==> config.mk <==
export PLATFORM = ihp-sg13g2
export DESIGN_NAME = task_8_deserializer
export DESIGN_NICKNAME = d
export VERILOG_FILES = /design/src/rtl/task_8_deserializer.sv
export SDC_FILE = /design/constraint.sdc
export NUM_CORES = 1
export LEC_CHECK = 0
export BUFFER_PORTS_ARGS = -buffer_cell sg13g2_buf_2
export CAP_MARGIN = 20
export CELL_PAD_IN_SITES_DETAIL_PLACEMENT = 1
export CELL_PAD_IN_SITES_GLOBAL_PLACEMENT = 1
export CORE_MARGIN = 20
export CORE_UTILIZATION = 40
export CTS_BUF_LIST = sg13g2_buf_8
export DETAILED_ROUTE_END_ITERATION = 10
export PLACE_DENSITY = 0.76
export SLEW_MARGIN = 0
export SYNTH_ARGS = -nofsm -noshare
export SYNTH_HDL_FRONTEND = slang
export SYNTH_SLANG_ARGS = --single-unit
==> constraint.sdc <==
create_clock -name i_clk -period 1.22 [get_ports i_clk]
set_input_delay 0.366 -clock i_clk [delete_from_list [all_inputs] [get_ports i_clk]]
set_output_delay 0.366 -clock i_clk [all_outputs]
set_load 0.005 [all_outputs]
==> src/rtl/task_8_deserializer.sv <==
// Receive end of the task 8 byte-stream link: gathers NUM_BYTES serial bytes into
// one parallel frame, publishes it with a one-cycle valid pulse, aborts stalled frames.
module task_8_deserializer #(
    parameter int NUM_BYTES   = 16,
    parameter int DATA_W      = 8,
    parameter int GAP_TIMEOUT = 4,
    parameter int CNT_W       = 16
) (
    input  logic              i_clk,
    input  logic              i_rst_n,
    input  logic [DATA_W-1:0] i_data,
    input  logic              i_valid,
    output logic [DATA_W-1:0] o_data [NUM_BYTES],
    output logic              o_valid,
    output logic              o_busy,
    output logic              o_err,
    output logic [CNT_W-1:0]  o_frame_cnt
);

    localparam int IDX_W = $clog2(NUM_BYTES);
    localparam int GAP_W = (GAP_TIMEOUT > 0) ? $clog2(GAP_TIMEOUT + 1) : 1;
    localparam logic [IDX_W-1:0] LAST_IDX = IDX_W'(NUM_BYTES - 1);
    localparam logic [GAP_W-1:0] GAP_LAST = (GAP_TIMEOUT > 0) ? GAP_W'(GAP_TIMEOUT - 1) : '0;

    typedef enum logic {
        s_IDLE,
        s_COLLECT
    } state_t;

    state_t            state;
    state_t            state_next;
    logic [IDX_W-1:0]  idx;
    logic [IDX_W-1:0]  idx_next;
    logic [GAP_W-1:0]  gap;
    logic [GAP_W-1:0]  gap_next;
    logic [DATA_W-1:0] cap_buf [NUM_BYTES];
    logic              capture;
    logic              frame_last;
    logic              abort;
    logic              done;

    always_ff @(posedge i_clk or negedge i_rst_n) begin
        if (!i_rst_n) begin
            state <= s_IDLE;
            idx   <= '0;
            gap   <= '0;
        end else begin
            state <= state_next;
            idx   <= idx_next;
            gap   <= gap_next;
        end
    end

    always_comb begin
        state_next = state;
        idx_next   = idx;
        gap_next   = gap;
        capture    = 1'b0;
        frame_last = 1'b0;
        abort      = 1'b0;
        case (state)
            s_IDLE: begin
                idx_next = '0;
                gap_next = '0;
                if (i_valid) begin
                    capture    = 1'b1;
                    idx_next   = IDX_W'(1);
                    state_next = s_COLLECT;
                end
            end
            s_COLLECT: begin
                if (i_valid) begin
                    capture  = 1'b1;
                    gap_next = '0;
                    if (idx == LAST_IDX) begin
                        frame_last = 1'b1;
                        idx_next   = '0;
                        state_next = s_IDLE;
                    end else begin
                        idx_next = idx + IDX_W'(1);
                    end
                end else if (GAP_TIMEOUT > 0) begin
                    // The idle cycle that reaches the limit aborts immediately.
                    if (gap == GAP_LAST) begin
                        abort      = 1'b1;
                        idx_next   = '0;
                        gap_next   = '0;
                        state_next = s_IDLE;
                    end else begin
                        gap_next = gap + GAP_W'(1);
                    end
                end
            end
            default: begin
                state_next = s_IDLE;
                idx_next   = '0;
                gap_next   = '0;
            end
        endcase
    end

    // The capture buffer is copied out one cycle after the last byte, so a new
    // frame can overwrite lane 0 on the same edge the old frame is published.
    always_ff @(posedge i_clk or negedge i_rst_n) begin
        if (!i_rst_n) begin
            for (int i = 0; i < NUM_BYTES; i++) begin
                cap_buf[i] <= '0;
                o_data[i]  <= '0;
            end
            done        <= 1'b0;
            o_valid     <= 1'b0;
            o_err       <= 1'b0;
            o_busy      <= 1'b0;
            o_frame_cnt <= '0;
        end else begin
            if (capture) begin
                cap_buf[idx] <= i_data;
            end
            done    <= frame_last;
            o_valid <= done;
            o_err   <= abort;
            o_busy  <= (state_next == s_COLLECT);
            if (done) begin
                o_data      <= cap_buf;
                o_frame_cnt <= o_frame_cnt + CNT_W'(1);
            end
        end
    end

endmodule

==> Word-level counts from Yosys, hierarchy flattened <==
Cells that the tools add are included.
{ "totals": {"regBits": 283, "latch_bits": 0, "ram_bits": 0, "rom_bits": 0, "inputBits": 11, "out_inout_bits": 147, "word_cells": 72, "n_memories": 0} }
{ "classes": {"n_addsub": 3, "multipliers": 0, "div": 0, "magnitude_cmp": 2, "n_eq_ne": 3, "shift": 0, "n_mux": 22, "bitwise_logic": 2, "n_reduce_logical": 1} }
{ "op_table": {"columns": ["op", "n"], "rows": [
  ["128-bit bitwise mux", 1],
  ["8-bit demux with 4-bit select", 1],
  ["16-bit by 1-bit adder with 16-bit output (second input constant)", 1],
  ["4-bit two-way mux", 3],
  ["1-bit two-way mux", 11],
  ["8-bit two-way mux", 1],
  ["4-bit case mux with 2 select lines", 1],
  ["3-bit two-way mux", 2],
  ["3-bit case mux with 2 select lines", 1],
  ["5-bit >= comparator (second input constant)", 1],
  ["5-bit by 1-bit < comparator with 1-bit output (second input constant)", 1],
  ["4-bit inverter with 5-bit output", 1],
  ["4-bit by 1-bit adder with 4-bit output (second input constant)", 1],
  ["4-bit == test (second input constant)", 1],
  ["3-bit by 1-bit adder with 3-bit output (second input constant)", 1],
  ["3-bit by 2-bit == test with 1-bit output (second input constant)", 1],
  ["3-bit by 2-bit != test with 1-bit output (second input constant)", 1],
  ["1-bit case mux with 2 select lines", 1],
  ["1-bit logical AND", 1],
  ["1-bit inverter", 1]
]} }

==> Depth between registers and ports, before layout <==
Gate-level depths: netlist (run 1).
{ "logic_depth": {"depth_word": 6, "mapped_depth": 6, "mapped_depth_nobuf": 4} }

==> Worst setup path after synthesis (run 1) <==
No wires, ideal clock.
{ "synth_path": {"path_type": "input to register", "from": "input port i_valid", "to": "register cap_buf[120] in the netlist's numbering", "setup_time_ps": 122, "t_arrival_ps": 1028, "t_required_ps": 1098, "setup_slack_ps": 69, "cell_stages": 6, "n_path_buf": 2, "path_cell_list": "buf_4 -> nor2b_2 -> nand2b_1 -> nor3_2 -> buf_4 -> mux2_1"} }
{ "synth_via": {"elab_chain_cells": 1} }
{ "synth_rtl": {"columns": ["item", "line", "source"], "rows": [
  ["start, declared", "12", "input logic i_valid,"],
  ["1-bit two-way mux", "65, 72", null],
  ["end signal, assigned by index", "117", "cap_buf[idx] <= i_data;"],
  ["end, declared", "36", "logic [DATA_W-1:0] cap_buf [NUM_BYTES];"]
]} }
Every way passes these cells.
A chain may end at the register's enable or synchronous reset.

==> Worst setup path after layout (run 1) <==
{ "layout_path": {"from": "register done", "to": "register o_data[1] in the netlist's numbering"} }
{ "layout_rtl": {"columns": ["item", "line", "source"], "rows": [
  ["start, declared", "40", "logic done;"],
  ["start signal, assigned", "119", "done <= frame_last;"],
  ["end signal, assigned", "124", "o_data <= cap_buf;"],
  ["end, declared", "13", "output logic [DATA_W-1:0] o_data [NUM_BYTES],"]
]} }
No word-level cell between the ends.

==> results of run 1 <==
-- per-stage QoR --
step,std cells,util (%)
final,955,48.09
after CTS,955,48.09
after detailed placement,904,45.69
after global placement,904,45.69
after global routing,955,48.09
after floorplan,677,-
-- area by class of cell --
type                    count  area (sq um)  area share, %
flip-flops and latches    283         13860          59.04
multi-input cells         338          5509          23.46
repair buffers            280          2919          12.43
clock buffers              49          1156          4.922
clock inverters             2         16.33        0.06955
inverters                   3         16.33        0.06955
-- routing by layer --
metal	track usage, %	vias up	wire, microns	part of all wire, %
Metal5	0	-	0	0
Metal2	16.10	2866	19210	52
Metal4	0	0	110	0.30
Metal1	-	3145	-	-
Metal3	12.22	23	17760	48
-- sequential cells by signal (all words and copies together), names as in the netlist --
register     cells
cap_buf        128
done             1
gap              3
idx              4
o_busy           1
o_data         128
o_err            1
o_frame_cnt     16
o_valid          1
-- worst paths after layout --
path                               end  slack (ns)  cells after the start
max                          o_data[1]        0.08                      5
min                             gap[2]        0.27                      1
max reg2reg                  o_data[1]        0.08                      5
min reg2reg                     gap[2]        0.27                      1
max in group asynchronous  cap_buf[52]        0.46                      4
min in group asynchronous  cap_buf[25]        0.31                      1
-- cell usage in the layout, fill, tap and decap left out, drive strengths merged, types with 2 or more instances in the layout --
cell and instances:
nand2 10, nand2b 3, xor2 7, mux2 257
a21oi 3, nand3b 2, nand4 3, buf 329
inv 5, nor2 20, and2 3, nor3 6
nand3 6, xnor2 11, dfrbpq 283
-- critical path, cell delays in order, from the launching register on --
cell	delay [ns]
dfrbpq_1	0.25
buf_4	0.17
buf_8	0.10
buf_4	0.13
buf_2	0.17
mux2_1	0.19
-- cell usage after synthesis (all sizes together) --
master and instances:
a21oi 3, xor2 7, nand3b 2, buf 53, and4 1, nor2b 1
xnor2 11, dfrbpq 283, nand2b 3, and3 1, nand2 10, nand4 3
a21o 1, nand3 6, nor3 6, nor2 20, a22oi 1, inv 3
and2 3, nor4 1, mux2 257, a221oi 1
-- report_power, final --
group	internal (mW)	switching, mW
registers	15.7	0.875
clock network	2.97	2.30
logic	1.67	0.858
-- kinds of logic (layout without fill, tap and decap cells) --
logic type / count (synthesis) / after routing / share of synthesized area [%]
DFF: 283 / 283 / 69.70
muxes: 257 / 257 / 23.44
and+or+nand+nor: 57 / 57 / 2.609
buffers and inverters: 56 / 334 / 2.609
xor gates and xnor gates: 18 / 18 / 1.314
AOI/OAI and AO/OA: 6 / 6 / 0.3282
==> run_results.csv, run 1 <==
group,metric,value,unit
outcome,run_status,"completed",
floorplanning,row_count,58,
synthesis,synth_seq_cells,283,
placed_design,routabilityCongestion,0.5314,
worst_setup_path,critPathRequiredTime,1.38,ns
timing,finalHoldWorstSlack,0.2727,ns
floorplanning,die_area,69170,sq um
finish,fillers,2847,
route,wl,37080,microns
timing,finalSetupViolCount,0,
clock_network,clock_sink_count,283,
timing,worst_slew_pin_slew,0.3169,ns
worst_setup_path,crit_arrival,1.30,ns
power_and_ir_drop,powerDensity,1038,nW/um^2
power_and_ir_drop,leakage,1690,nW
route,vias,6034,
floorplanning,pin_count,158,
placed_design,hpwl,28160,microns
placed_design,portBuffers,157,
timing,skew,0.005937,ns
clock_network,cts_buffers,45,
floorplanning,die_w,263,microns
floorplanning,taps,0,
placed_design,placed_area,22310,sq um
synthesis,syn_area,19890,sq um
global_routing,grt_pass1_vias,6949,
global_routing,grt_max_degree,9,
timing,rsz0062_at_grt,"no",
synthesis,yosysTopAreaCellShare,69.70,%
timing,setup_tns,0,ns
floorplanning,coreArea,48830,sq um
hold_path,min_path_type,"flip-flop to flip-flop",
timing,drv_fanout,0,
timing,finalHoldViolCount,0,
floorplanning,die_y,263,microns
route,drc,0,
timing,worst_slack,0.08265,ns
clock_network,clk_path_buf_depth,3,
synthesis,synth.distinct_cells,27,
route,firstDrtPassIters,4,
route,ant_nets,0,
timing,slew_viol_final,0,
floorplanning,start_util,40.74,%
clock_network,cts_resized,0,
global_routing,grt_usage,6.989,%
timing,period_share,93.23,%
synthesis,syn_inst,677,
synthesis,syn_area_per_cell,29.38,sq um
route,viasPerCell,6.318,
finish,drive_gt1_share,29.32,%
synthesis,synthesis.nets,688,
clock_network,htreeDepth,3,
finish,final_area,23480,sq um
synthesis,synth.area.top_cells,"dfrbpq_1 (70%), mux2_1 (23%), buf_1 (1.1%)",
finish,fin_nets,962,
worst_setup_path,critPathLaunch,"done",
flow_run,max_cap_viol_count,0,
clock_network,clkTransAtPathRegs,0.03,ns
synthesis,yosys_warnings,1,
finish,diodes,0,
global_routing,grt_overflow,0,
worst_setup_path,path_max_fanout,8,
clock_network,cts_setup_buffers,0,
placed_design,dp_slack,-0.07087,ns
global_routing,antenna_found_initial,0,
timing,timing.fmax,879.2,MHz
global_routing,grt_pass1_wl,54840,microns
worst_setup_path,startpoint_type,"flip-flop",
worst_setup_path,r2r-start,"done",
worst_setup_path,crit_path_end_kind,"flip-flop",
power_and_ir_drop,total_power,24.38,mW
hold_path,hp-start,"gap[2]",
clock_network,cts_tree,"built",
clock_network,cts_hold_buf,0,
clock_network,clock_latency,0.28,ns
synthesis,ys_seq_area_share,69.70,%
timing,slew_headroom,87.36,%
route,drt_iter0_drc,176,
route,wire_per_inst,38.83,microns
power_and_ir_drop,ir_worst_vdd,0.008944,V
clock_network,clockRootBuffer,"buf_8",
worst_setup_path,crit_type,"flip-flop to flip-flop",
synthesis,synth_top_cell_by_area,"dfrbpq_1",
finish,syn2layout_area_growth,18.04,%
timing,period_minus_slack,1.137,ns
No activity file was read; power rests on OpenSTA's default activity.
==> inputs of run 2 (changes only) <==
CORE_UTILIZATION = 50   (was 40)
PLACE_DENSITY = 0.9   (was 0.76)
SETUP_SLACK_MARGIN = 0.1   (was default)
==> run_results.csv, run 2 (synthesis results as in run 1) <==
group,metric,value,unit
power_and_ir_drop,ir_worst_vdd,0.01986,V
worst_setup_path,path_buf_inv,1,
placed_design,placed_area,22250,sq um
floorplanning,pin_count,158,
clock_network,cts_buffers,45,
finish,fin_nets,964,
hold_path,hold_path_depth,1,
route,drt_iter0_drc,147,
outcome,run_status,"completed",
route,dr_wl_metal3,16930,microns
timing,slew_viol_final,0,
finish,final_cell_mix,"dfrbpq_1 (280), mux2_1 (257), buf_2 (193)",
worst_setup_path,critPathRequiredTime,1.38,ns
global_routing,grt_usage,8.348,%
timing,drv_fanout,0,
finish,largest_registers,"cap_buf (128), o_data (128), o_frame_cnt (16)",
worst_setup_path,ff2ff_path_depth,4,
placed_design,hpwl,27700,microns
placed_design,portBuffers,157,
clock_network,clkTransAtPathRegs,0.03,ns
timing,skew,0.007973,ns
clock_network,clk_path_buf_depth,3,
worst_setup_path,cp_top_family,"simple AND/OR/NAND/NOR gates",
worst_setup_path,path_max_fanout,7,
floorplanning,start_util,50.80,%
finish,seq_area,13870,sq um
worst_setup_path,crit_type,"flip-flop to flip-flop",
floorplanning,row_count,52,
route,wl_metal2,19950,microns
route,drc,0,
global_routing,antenna_found_initial,0,
global_routing,grt_max_degree,9,
floorplanning,taps,0,
floorplanning,die_w,239.5,microns
finish,final_area,23480,sq um
finish,layout_commonest_cell,"dfrbpq_1",
worst_setup_path,r2r_slack,0.13,ns
clock_network,clockRootBuffer,"buf_8",
clock_network,htreeDepth,3,
timing,finalHoldWorstSlack,0.2745,ns
placed_design,routabilityCongestion,0.5459,
timing,rsz0062_at_grt,"no",
hold_path,min_to,"gap[2]",
global_routing,grt_pass1_wl,55240,microns
timing,setup_tns,0,ns
clock_network,clock_sink_count,283,
power_and_ir_drop,total_power,24.40,mW
floorplanning,die_y,239.5,microns
route,wire_per_inst,38.57,microns
worst_setup_path,timing.rr.end,"cap_buf[41]",
timing,period_share,89.33,%
worst_setup_path,crit_path_end_kind,"flip-flop",
worst_setup_path,path_cells,"nand2b_1, nor2_1, buf_8, mux2_1",
timing,worst_slew_pin_slew,0.2615,ns
timing,slew_headroom,89.57,%
timing,timing.fmax,917.6,MHz
worst_setup_path,critPathSlowestCell,"dfrbpq_1",
route,viasPerCell,6.331,
route,wl,36920,microns
route,metal4WireLength,33,microns
timing,finalSetupViolCount,0,
route,firstDrtPassIters,4,
timing,finalHoldViolCount,0,
route,vias,6059,
floorplanning,die_area,57340,sq um
timing,period_minus_slack,1.090,ns
flow_run,max_cap_viol_count,0,
worst_setup_path,crit_arrival,1.25,ns
clock_network,cts_tree,"built",
power_and_ir_drop,powerDensity,1039,nW/um^2
clock_network,clock_latency,0.28,ns
worst_setup_path,slowest_delay,0.27,ns
power_and_ir_drop,leakage,1083,nW
finish,fillers,2083,
worst_setup_path,r2r-start,"idx[1]",
global_routing,grt_overflow,0,
global_routing,grt_pass1_vias,6940,
finish,drive_gt1_share,30.20,%
finish,syn2layout_area_growth,18.04,%
finish,multi_input_area,5512,sq um
route,ant_nets,0,
clock_network,cts_hold_buf,0,
hold_path,min_path_type,"flip-flop to flip-flop",
hold_path,hp-start,"gap[2]",
floorplanning,coreArea,39150,sq um
finish,diodes,0,
worst_setup_path,startpoint_type,"flip-flop",
run 2: how the worst max path moves through the flow:
stage | start | endpoint | slack [ns] | cells past startpoint
3_5_place_dp | i_valid | cap_buf[101] | -0.06 | 6
3_3_place_gp | i_valid | cap_buf[57] | -0.01 | 7
2_1_floorplan | i_valid | cap_buf[120] | 0.1 | 6
5_1_grt | idx[1] | cap_buf[41] | 0.07 | 4
6_report | idx[1] | cap_buf[41] | 0.13 | 4
4_1_cts | idx[1] | cap_buf[70] | 0.11 | 4
run 2: cell type report:
cell class / instances / share of cell area (%)
Sequential cell: 283 / 59.07
Clock buffer: 49 / 4.922
Inverter: 3 / 0.06955
Clock inverter: 2 / 0.06955
Timing Repair Buffer: 282 / 12.39
Multi-Input combinational cell: 338 / 23.48
run 2: worst reg2reg max path, stage by stage (launching register included):
cell and delay, ns:
dfrbpq_1 0.27, nand2b_1 0.23, nor2_1 0.18, buf_8 0.13, mux2_1 0.16
run 2: timing repair:
| item | 4_1_cts | 5_1_grt |
|---|---|---|
| endpoints found under the setup margin | 2 | 34 |
| resized for setup | 0 | 6 |
| pin swaps | 2 | 2 |
| setup buffers | 2 | 2 |
run 2: report_power, final:
part | internal [mW] | total (mW) | switching, mW
Sequential | 15.7 | 16.6 | 0.911
Clock | 2.97 | 5.21 | 2.24
Combinational | 1.68 | 2.57 | 0.891
run 2: per-layer routing:
| layer | share of wire, % | global-route usage, % |
|---|---|---|
| Metal2 | 54 | 19.96 |
| Metal3 | 46 | 14.03 |
| Metal5 | 0 | 0 |
| Metal4 | 0.089 | 0 |
run 2: per-stage QoR:
step / std cells / utilization [%] / setup slack [ns]
after global placement: 902 / 56.83 / -0.01161
after floorplan: 677 / - / 0.09863
final: 957 / 59.97 / 0.1302
after CTS: 955 / 59.88 / 0.1135
after global routing: 957 / 59.97 / 0.07248
after detailed placement: 902 / 56.83 / -0.05912
==> inputs of run 3 (changes only) <==
clock period = 1.2 ns   (was 1.22 ns; I/O delays follow)
==> run_results.csv, run 3 (synthesis results as in run 1) <==
group,metric,value,unit
global_routing,grt_pass1_wl,57200,microns
timing,finalHoldViolCount,0,
worst_setup_path,critPathRequiredTime,1.36,ns
route,viasPerCell,6.398,
clock_network,cts_tree,"built",
global_routing,grt_usage,8.764,%
worst_setup_path,timing.rr.end,"cap_buf[68]",
worst_setup_path,r2r-start,"idx[2]",
power_and_ir_drop,total_power,24.90,mW
floorplanning,pin_count,158,
route,drt_iter0_drc,255,
worst_setup_path,crit_arrival,1.24,ns
placed_design,portBuffers,157,
worst_setup_path,endpoint,"cap_buf[68]",
worst_setup_path,ff2ff_path_depth,4,
clock_network,clkTransAtPathRegs,0.03,ns
route,dr_wl_metal3,17020,microns
worst_setup_path,cp_top_family,"simple AND/OR/NAND/NOR gates",
timing,drv_fanout,0,
floorplanning,die_area,57340,sq um
power_and_ir_drop,leakage,1077,nW
timing,worst_slew_pin_slew,0.3140,ns
worst_setup_path,critPathLaunch,"idx[2]",
floorplanning,coreArea,39150,sq um
global_routing,antenna_found_initial,0,
worst_setup_path,crit_type,"flip-flop to flip-flop",
finish,final_cell_mix,"dfrbpq_1 (281), mux2_1 (257), buf_2 (203)",
outcome,run_status,"completed",
placed_design,placed_area,22230,sq um
timing,period_minus_slack,1.073,ns
floorplanning,die_y,239.5,microns
worst_setup_path,path_cells,"nand3b_1, nor2_1, buf_8, mux2_1",
global_routing,grt_max_degree,9,
clock_network,clockRootBuffer,"buf_8",
finish,largest_registers,"cap_buf (128), o_data (128), o_frame_cnt (16)",
power_and_ir_drop,ir_worst_vdd,0.01920,V
finish,diodes,0,
finish,fin_cells,957,
placed_design,hpwl,28860,microns
route,firstDrtPassIters,4,
timing,slew_headroom,87.48,%
floorplanning,die_w,239.5,microns
timing,slew_viol_final,0,
worst_setup_path,startpoint_type,"flip-flop",
finish,syn2layout_area_growth,18.23,%
clock_network,cts_buffers,45,
worst_setup_path,slowest_delay,0.23,ns
global_routing,grt_pass1_vias,6902,
clock_network,clock_sink_count,283,
clock_network,clock_latency,0.28,ns
global_routing,grt_overflow,0,
power_and_ir_drop,powerDensity,1059,nW/um^2
placed_design,routabilityCongestion,0.5368,
worst_setup_path,path_max_fanout,8,
flow_run,max_cap_viol_count,0,
worst_setup_path,crit_path_end_kind,"flip-flop",
timing,worst_slack,0.1269,ns
placed_design,dp_slack,-0.1413,ns
clock_network,cts_hold_buf,0,
route,ant_nets,0,
timing,finalHoldWorstSlack,0.2698,ns
worst_setup_path,path_buf_inv,1,
route,drc,0,
timing,finalSetupViolCount,0,
floorplanning,taps,0,
route,wl,38440,microns
route,wire_per_inst,40.17,microns
worst_setup_path,crit_cells,4,
finish,final_area,23520,sq um
finish,layout_commonest_cell,"dfrbpq_1",
finish,drive_gt1_share,31.77,%
route,metal4WireLength,190,microns
floorplanning,start_util,50.80,%
timing,rsz0062_at_grt,"yes",
worst_setup_path,critPathSlowestCell,"dfrbpq_2",
worst_setup_path,r2r_slack,0.13,ns
timing,timing.fmax,931.9,MHz
finish,fin_nets,965,
clock_network,htreeDepth,3,
timing,period_share,89.42,%
route,wl_metal2,21230,microns
floorplanning,row_count,52,
placed_design,place_inst,903,
hold_path,min_path_type,"flip-flop to flip-flop",
route,vias,6123,
finish,fillers,2091,
clock_network,clk_path_buf_depth,3,
timing,skew,0.01058,ns
run 3: changes by cell type in the layout (fill, tap and decap cells not counted), moves of 2 or more:
cell | previous run | this run
nand2b_2 | 0 | 2
nor2_1 | 19 | 17
buf_1 | 52 | 42
nor2_2 | 1 | 3
buf_2 | 193 | 203
buf_4 | 10 | 12
nand2b_1 | 3 | 1
run 3: power breakdown:
part | internal, mW | total (mW) | switching, mW
clock network | 3.01 | 5.30 | 2.29
logic | 1.72 | 2.68 | 0.957
registers | 16.0 | 16.9 | 0.947
run 3: final cells by class:
cell class	instances	area, sq um	area share [%]
Clock inverter	1	10.89	0.04629
Inverter	3	16.33	0.06943
Sequential cell	283	13870	58.96
Timing Repair Buffer	283	2934	12.47
Multi-Input combinational cell	338	5534	23.53
Clock buffer	49	1156	4.914
run 3: routing by layer:
layer	GRT usage [%]	share of wire (%)	vias to the layer above
Metal5	0	0	-
Metal4	0	0.49	0
Metal3	13.87	44	39
Metal2	22.06	55	2936
Metal1	-	-	3148
run 3: worst min-delay path by stage:
| stage | start | to | cells past startpoint |
|---|---|---|---|
| CTS | gap[2] | gap[2] | 1 |
| global placement | gap[2] | gap[2] | 1 |
| finish | gap[2] | gap[2] | 1 |
| global route | gap[2] | gap[2] | 1 |
| floorplan | done | o_valid | 0 |
| detailed placement | gap[2] | gap[2] | 1 |
run 3: per-stage QoR:
stage               TNS (ns)  util [%]
floorplan                  0         -
global placement      -4.369     56.78
detailed placement    -6.296     56.78
CTS                        0     59.81
global route               0     60.06
finish                     0     60.06
run 3: timing repair:
| action | 4_1_cts | 5_1_grt |
|---|---|---|
| setup buffers | 0 | 4 |
| setup endpoints to repair | 89 | 150 |
| pin swaps | 1 | 4 |
| resized for setup | 8 | 18 |
